$ cat src/rtl/branch_ctrl.sv
// branch_ctrl: EX-stage branch controller.
// Turns a taken-branch decision into a one-shot PC redirect and a timed
// squash of the younger stages. It also holds the Z/N/C flag register that
// feeds branch evaluation, and clears the tested flag when a conditional
// jump is taken.
//
// Ports:
//   clk, rst        clock; synchronous active-high reset
//   stall           pipeline freeze; all state holds while high
//   jump            taken decision for the EX instruction
//   branch[2:0]     100 JMP, 101 JZ, 110 JN, 111 JC, anything else = none
//   jump_target     redirect address of the EX instruction
//   flag_we         ALU flag write enable
//   alu_z/n/c       flag values from the ALU
//   pc_load         PC loads pc_target (held until the first unstalled flush cycle)
//   pc_target       registered redirect address
//   flush           clear IF/ID and ID/EX valid bits
//   busy            controller is in its flush window
//   z, n, c         flag register contents
module branch_ctrl #(
  parameter int ADDR_WIDTH   = 32,
  parameter int FLUSH_CYCLES = 2
) (
  input  logic                  clk,
  input  logic                  rst,
  input  logic                  stall,
  input  logic                  jump,
  input  logic [2:0]            branch,
  input  logic [ADDR_WIDTH-1:0] jump_target,
  input  logic                  flag_we,
  input  logic                  alu_z,
  input  logic                  alu_n,
  input  logic                  alu_c,
  output logic                  pc_load,
  output logic [ADDR_WIDTH-1:0] pc_target,
  output logic                  flush,
  output logic                  busy,
  output logic                  z,
  output logic                  n,
  output logic                  c
);

  localparam logic [3:0] FLUSH_INIT = 4'(FLUSH_CYCLES);

  typedef enum logic {ST_IDLE, ST_FLUSH} state_t;

  state_t                state, state_n;
  logic [3:0]            cnt, cnt_n;
  logic                  pc_load_n, flush_n, busy_n;
  logic [ADDR_WIDTH-1:0] pc_target_n;
  logic                  z_n, n_n, c_n;
  logic                  accept;

  always_comb begin
    state_n     = state;
    cnt_n       = cnt;
    pc_load_n   = pc_load;
    pc_target_n = pc_target;
    flush_n     = flush;
    busy_n      = busy;
    z_n         = z;
    n_n         = n;
    c_n         = c;
    accept      = 1'b0;

    if (!stall) begin
      case (state)
        ST_IDLE: begin
          if (jump) begin
            accept      = 1'b1;
            state_n     = ST_FLUSH;
            cnt_n       = FLUSH_INIT;
            pc_load_n   = 1'b1;
            flush_n     = 1'b1;
            busy_n      = 1'b1;
            pc_target_n = jump_target;
          end
        end
        ST_FLUSH: begin
          // jump/jump_target here belong to squashed instructions: ignored.
          cnt_n     = cnt - 4'd1;
          pc_load_n = 1'b0;
          // Last flush cycle: counter is about to hit zero.
          if (cnt <= 4'd1) begin
            cnt_n   = 4'd0;
            state_n = ST_IDLE;
            flush_n = 1'b0;
            busy_n  = 1'b0;
          end
        end
        default: state_n = ST_IDLE;
      endcase

      // A fresh ALU write wins over clear-on-use of the tested flag.
      if (flag_we) begin
        z_n = alu_z;
        n_n = alu_n;
        c_n = alu_c;
      end else if (accept) begin
        case (branch)
          3'b101:  z_n = 1'b0;
          3'b110:  n_n = 1'b0;
          3'b111:  c_n = 1'b0;
          default: ;
        endcase
      end
    end
  end

  always_ff @(posedge clk) begin
    if (rst) begin
      state     <= ST_IDLE;
      cnt       <= 4'd0;
      pc_load   <= 1'b0;
      pc_target <= '0;
      flush     <= 1'b0;
      busy      <= 1'b0;
      z         <= 1'b0;
      n         <= 1'b0;
      c         <= 1'b0;
    end else begin
      state     <= state_n;
      cnt       <= cnt_n;
      pc_load   <= pc_load_n;
      pc_target <= pc_target_n;
      flush     <= flush_n;
      busy      <= busy_n;
      z         <= z_n;
      n         <= n_n;
      c         <= c_n;
    end
  end

endmodule

$ cat config.mk
export PLATFORM = ihp-sg13g2
export DESIGN_NAME = branch_ctrl
export DESIGN_NICKNAME = d
export VERILOG_FILES = /design/src/rtl/branch_ctrl.sv
export SDC_FILE = /design/constraint.sdc
export NUM_CORES = 1
export LEC_CHECK = 0
export BUFFER_PORTS_ARGS = -buffer_cell sg13g2_buf_2
export CAP_MARGIN = 20
export CELL_PAD_IN_SITES_DETAIL_PLACEMENT = 1
export CELL_PAD_IN_SITES_GLOBAL_PLACEMENT = 1
export CORE_AREA = 18 18 134 102
export CTS_BUF_LIST = sg13g2_buf_8
export DETAILED_ROUTE_END_ITERATION = 10
export DIE_AREA = 0 0 152 120
export GPL_TIMING_DRIVEN = 0
export PLACE_DENSITY_LB_ADDON = 0.1
export SKIP_CTS_REPAIR_TIMING = 1
export SLEW_MARGIN = 20
export SYNTH_ARGS = -nofsm -noshare
export SYNTH_HDL_FRONTEND = slang
export SYNTH_SLANG_ARGS = --single-unit
$ cat constraint.sdc
create_clock -name clk -period 1.15 [get_ports clk]
set_input_delay 0.1725 -clock clk [delete_from_list [all_inputs] [get_ports clk]]
set_output_delay 0.1725 -clock clk [all_outputs]
set_load 0.01 [all_outputs]
==> results of run 1 <==
[final timing paths]
check	endpoint	slack, ns	depth (start not counted)	from
max	pc_target[16]$_SDFFE_PP0P_	0.1	7	state$_SDFFE_PP0N_
min	pc_target[28]$_SDFFE_PP0P_	0.16	3	jump_target[28]
max reg2reg	pc_target[16]$_SDFFE_PP0P_	0.1	7	state$_SDFFE_PP0N_
min reg2reg	cnt[3]$_SDFFE_PP0P_	0.29	2	cnt[3]$_SDFFE_PP0P_
[per-layer routing]
layer / share of wire / wire [um] / track usage
Metal2: 0.56 / 4520 / 0.158
Metal3: 0.44 / 3590 / 0.101
Metal4: 0 / 0 / 0
Metal5: 0 / 0 / 0
[cell usage after synthesis]
cell | number | area share
a21o_1 | 1 | 0.0034
a21oi_1 | 9 | 0.022
a21oi_2 | 28 | 0.11
a221oi_1 | 1 | 0.0039
and2_1 | 2 | 0.0048
buf_1 | 4 | 0.0078
buf_16 | 3 | 0.036
buf_2 | 4 | 0.0097
buf_8 | 1 | 0.0063
dfrbpq_1 | 42 | 0.55
inv_1 | 3 | 0.0044
nand2_1 | 41 | 0.079
nand2_2 | 29 | 0.084
nand2b_1 | 3 | 0.0073
nand3_1 | 3 | 0.0073
nand4_1 | 3 | 0.0087
nor2_1 | 5 | 0.0097
nor2_2 | 1 | 0.0029
nor2b_1 | 6 | 0.015
nor3_1 | 4 | 0.0097
nor4_1 | 1 | 0.0029
o21ai_1 | 2 | 0.0048
or2_2 | 2 | 0.0058
tiehi | 1 | 0.0019
xnor2_1 | 1 | 0.0039
[cells in the final DEF (no fill, tap or decap), types with 3 or more instances in the layout]
master and instances:
buf_2 85, dfrbpq_1 42, tiehi 42, nand2_1 41
nand2_2 29, a21oi_2 28, buf_1 13, buf_8 10
inv_1 9, a21oi_1 9, nor2b_1 6, nor2_1 5
nor3_1 4, buf_16 3, nand2b_1 3, nand4_1 3
nand3_1 3
[through the flow]
stage | util | std cells | total power, mW | cell area, um2 | setup slack, ns
5_1_grt | 0.557 | 348 | 3.55 | 5110 | 0.00112
2_1_floorplan | - | 241 | 2.29 | 4040 | 0.332
4_1_cts | 0.554 | 346 | 3.45 | 5080 | -0.0669
6_report | 0.557 | 348 | 3.42 | 5110 | 0.0986
3_5_place_dp | 0.527 | 331 | 2.45 | 4840 | -0.105
3_3_place_gp | 0.519 | 321 | 2.43 | 4770 | 0.187
[cell families after synthesis]
group	after synthesis	share of synthesized area
DFF	42	0.550
buffers and inverters	15	0.0645
AOI/OAI and AO/OA	41	0.143
other	1	0.00194
and+or+nand+nor	100	0.238
xor gates and xnor gates	1	0.00388
[worst max-delay path, cell delays in order, from the launching register on]
cell	delay [ns]
dfrbpq_1	0.22
nor2_2	0.12
and2_1	0.13
buf_8	0.10
buf_16	0.08
buf_2	0.14
nand2_2	0.08
a21oi_2	0.06
[area by class of cell]
cell class | count | area (um2)
plain buffers | 12 | 225
clock buffers | 9 | 212
clock inverters | 6 | 32.7
fillers | 630 | 4070
inverters | 3 | 16.3
multi-input cells | 142 | 1440
flip-flops and latches | 42 | 2060
tie cells | 42 | 305
repair buffers | 92 | 829
[report_power, final]
part           total (mW)  switching [mW]  internal [mW]
clock network       0.987           0.396          0.590
logic               0.342           0.177          0.164
registers            2.09          0.0250           2.07
[state kept, by name, indices dropped and copies added (netlist names)]
register,cells
pc_target,32
cnt,4
busy,1
c,1
n,1
pc_load,1
state,1
z,1
==> results.sh, run 1 <==
export IMPL_hold_viol=0
export IMPL_vdd_ir_drop_max_mv=13.6
export IMPL_tightest_slew_ns=0.261
export IMPL_finalSetupViolCount=0
export IMPL_start_util=0.408
export IMPL_drtAntennaViolNets=0
export IMPL_dieArea_mm2=0.0182
export IMPL_tap_cells=0
export IMPL_slew_limit_headroom=0.896
export IMPL_port_buffers=80
export IMPL_cp_end_kind="flip-flop"
export IMPL_clkTransAtPathRegs_ns=0.03
export IMPL_num_antenna_cells=0
export IMPL_maxCapViolations=0
export IMPL_min_path_type="in -> reg"
export IMPL_grt_usage=0.0628
export IMPL_cts_root_buf="buf_8"
export IMPL_nNetsFinal=387
export IMPL_clock_latency_ns=0.17
export IMPL_wire_per_inst_um=23.3
export IMPL_grt_antenna_before_repair=0
export IMPL_finalCritPeriodShare=0.914
export IMPL_hold_worst_slack_ns=0.163
export IMPL_leakage_nw=252
export IMPL_cts_buffer_depth=2
export IMPL_cts_tree="built"
export IMPL_drv_fanout=0
export IMPL_fin_worst_skew_ns=0.00157
export IMPL_fp_coreArea_mm2=0.00918
export IMPL_synth_distinct_cells=25
export IMPL_yosys_warnings=1
export IMPL_ys_seq_area_frac=0.550
export IMPL_ios=81
export IMPL_drt_iter0_drc=59
export IMPL_fmax_mhz=951
export IMPL_dp_hpwl_um=6610
export IMPL_drv_slew=0
export IMPL_power_density_mw_per_mm2=668
export IMPL_grt_pass1_vias=1949
export IMPL_drtPass1Iterations=4
export IMPL_grt_pass1_wl_um=12500
export IMPL_final_min_clock_period_ns=1.05
export IMPL_critPathMaxFanout=8
export IMPL_grt_overflow_total=0
export IMPL_tns_ns=0
export IMPL_cts_htree_levels=3
export IMPL_synthCells=200
export IMPL_avgSynthCellArea_um2=18.7
export IMPL_status="complete, no violations"
export IMPL_ys_ff_latch=42
export IMPL_area_growth_syn_to_layout_pct=36.6
export IMPL_numCtsBuffers=9
export IMPL_fp_row_count=21
export IMPL_critical_path_class="reg -> reg"
export IMPL_route_detailed_drc=0
export IMPL_cp_arrival_ns=1.10
export IMPL_drt_wl_total_um=8110
export IMPL_drive_gt1_frac=0.460
export IMPL_clock_sinks=42
export IMPL_die_x_um=152
export IMPL_vias=1688
export IMPL_finalWeightedCongestion=0.498
export IMPL_start_kind="flip-flop"
export IMPL_routed_via_density=4.85
export IMPL_cp_required_ns=1.19
export IMPL_grt_max_degree=9
export IMPL_dieHeight_um=120
export IMPL_synthesis_area_mm2=0.00374
export IMPL_rsz0062_at_grt="false"
(Power assumes the default switching activity.)
==> inputs of run 2 (changes only) <==
Settings changed: CTS_BUF_LIST sg13g2_buf_8 to sg13g2_buf_4, SLEW_MARGIN 20 to not set.
==> run 2 against run 1 <==
Net effect:
- global-route usage is essentially flat
- sequential share of layout area grew 0.61 points
- sequential power is essentially flat
- largest power group unchanged
- register-to-register slack is essentially flat
- first-iteration DRC count grew 83%
- largest cell class unchanged
- critical path type unchanged
- maximum frequency grew 0.71%
- non-clock buffer count is the same
- worst hold slack lost 0.061 ns
- combinational power is essentially flat
- wire length is essentially flat
- die area is the same
==> results.sh, run 2 (synthesized netlist as in run 1, its figures left out) <==
export IMPL_clock_sinks=42
export IMPL_hp_start="jump_target[10]"
export IMPL_slew_limit_headroom=0.897
export IMPL_status="complete, no violations"
export IMPL_start_kind="flip-flop"
export IMPL_final_min_clock_period_ns=1.04
export IMPL_vias=1679
export IMPL_cts_htree_levels=3
export IMPL_wl_metal2_um=4530
export IMPL_final_common_cell="buf_2"
export IMPL_dieHeight_um=120
export IMPL_crit_family="simple AND/OR/NAND/NOR gates"
export IMPL_largest_reg_flops=32
export IMPL_grt_use_metal2=0.158
export IMPL_metal4_usage=0
export IMPL_grt_overflow_total=0
export IMPL_crit_chain="nor2_2 -> and2_1 -> buf_8 -> buf_16 -> buf_4 -> nand2_2 -> a21oi_2"
export IMPL_cp_num_buf_inv=3
export IMPL_grt_pass1_wl_um=12500
export IMPL_cts_tree="built"
export IMPL_min_path_type="in -> reg"
export IMPL_top_regs="pc_target: 32 flops, cnt: 4 flops"
export IMPL_grt_max_degree=9
export IMPL_fp_row_count=21
export IMPL_maxCapViolations=0
export IMPL_cp_end_kind="flip-flop"
export IMPL_multiInputGateArea_mm2=0.00144
export IMPL_busiest_layer="Metal2"
export IMPL_final_area_mm2=0.00504
export IMPL_route_detailed_drc=0
export IMPL_tap_cells=0
export IMPL_critical_path_class="reg -> reg"
export IMPL_rsz0062_at_grt="false"
export IMPL_tightest_slew_ns=0.259
export IMPL_tns_ns=0
export IMPL_grtUsagemetal3=0.101
export IMPL_dpl_cell_area_mm2=0.00484
export IMPL_regArea_mm2=0.00206
export IMPL_wire_per_inst_um=23.3
export IMPL_die_x_um=152
export IMPL_ios=81
export IMPL_p_total_mw=3.08
export IMPL_start_util=0.408
export IMPL_finalCritPeriodShare=0.908
export IMPL_cp_required_ns=1.26
export IMPL_grt_usage=0.0627
export IMPL_cts_buffer_depth=2
export IMPL_grt_pass1_vias=1946
export IMPL_nNetsFinal=387
export IMPL_top_register="pc_target"
export IMPL_drv_slew=0
export IMPL_dieArea_mm2=0.0182
export IMPL_fin_worst_skew_ns=0.00592
export IMPL_drt_iter0_drc=108
export IMPL_hold_depth=3
export IMPL_power_density_mw_per_mm2=611
export IMPL_rr_worst_depth=7
export IMPL_r2r_start="state$_SDFFE_PP0N_"
export IMPL_port_buffers=80
export IMPL_critPathSlowestCell="dfrbpq_1"
export IMPL_hold_viol=0
export IMPL_wl_metal3_um=3580
export IMPL_fp_coreArea_mm2=0.00918
export IMPL_drive_gt1_frac=0.460
export IMPL_clkTransAtPathRegs_ns=0.05
export IMPL_clock_latency_ns=0.23
export IMPL_drtPass1Iterations=2
export IMPL_drv_fanout=0
export IMPL_r2r_end="pc_target[7]$_SDFFE_PP0P_"
export IMPL_area_growth_syn_to_layout_pct=34.6
export IMPL_routed_via_density=4.82
export IMPL_hold_end="pc_target[10]$_SDFFE_PP0P_"
export IMPL_nFillCells=633
export IMPL_critPathMaxFanout=8
export IMPL_numCtsBuffers=9
export IMPL_fmax_mhz=958
export IMPL_cts_root_buf="buf_4"
export IMPL_cp_arrival_ns=1.15
export IMPL_drtAntennaViolNets=0
export IMPL_layout_common_cells="84 x buf_2, 42 x dfrbpq_1, 42 x tiehi"
export IMPL_drt_wl_total_um=8110
export IMPL_leakage_nw=254
export IMPL_vdd_ir_drop_max_mv=4.84
export IMPL_hold_worst_slack_ns=0.102
export IMPL_wl_metal4_um=0
export IMPL_dp_hpwl_um=6610
export IMPL_max_stage_delay_ns=0.23
export IMPL_fin_ws_ns=0.106
export IMPL_grt_antenna_before_repair=0
export IMPL_num_antenna_cells=0
export IMPL_reg2reg_slack_ns=0.11
export IMPL_pre_cts_ws_ns=-0.105
export IMPL_finalSetupViolCount=0
export IMPL_finalWeightedCongestion=0.498
-- run 2: cell types whose count changed in the layout (fill, tap and decap cells not counted) --
cell and delta:
buf_2 -1, buf_4 +10, buf_8 -9
-- run 2: how the worst max path moves through the flow --
stage / from / endpoint / cells after the start
4_1_cts: state$_SDFFE_PP0N_ / pc_target[7]$_SDFFE_PP0P_ / 7
5_1_grt: state$_SDFFE_PP0N_ / pc_target[7]$_SDFFE_PP0P_ / 7
3_3_place_gp: stall / pc_target[30]$_SDFFE_PP0P_ / 7
3_5_place_dp: stall / pc_target[7]$_SDFFE_PP0P_ / 8
2_1_floorplan: state$_SDFFE_PP0N_ / pc_target[0]$_SDFFE_PP0P_ / 6
6_report: state$_SDFFE_PP0N_ / pc_target[7]$_SDFFE_PP0P_ / 7
-- run 2: report_power, final --
group / internal (mW) / switching, mW
clock: 0.303 / 0.349
combinational: 0.165 / 0.177
sequential: 2.06 / 0.0251
-- run 2: final cells by class --
class / count / share of cell area
inverters: 3 / 0.00324
flip-flops and latches: 42 / 0.408
clock inverters: 6 / 0.00648
clock buffers: 9 / 0.0259
plain buffers: 12 / 0.0447
repair buffers: 92 / 0.166
multi-input cells: 142 / 0.285
tie cells: 42 / 0.0605
-- run 2: metrics by stage --
step / utilization / cells
2_1_floorplan: - / 241
3_3_place_gp: 0.519 / 321
3_5_place_dp: 0.527 / 331
4_1_cts: 0.545 / 346
5_1_grt: 0.549 / 348
6_report: 0.549 / 348
-- run 2: layer usage --
metal | vias up | share of wire
Metal2 | 739 | 0.56
Metal1 | 940 | -
Metal5 | - | 0
Metal4 | 0 | 0
Metal3 | 0 | 0.44
-- run 2: worst register-to-register path: stages, from the launching register on --
cell and delay (ns):
dfrbpq_1 0.23, nor2_2 0.12, and2_1 0.13, buf_8 0.10, buf_16 0.08, buf_4 0.13
nand2_2 0.07, a21oi_2 0.06
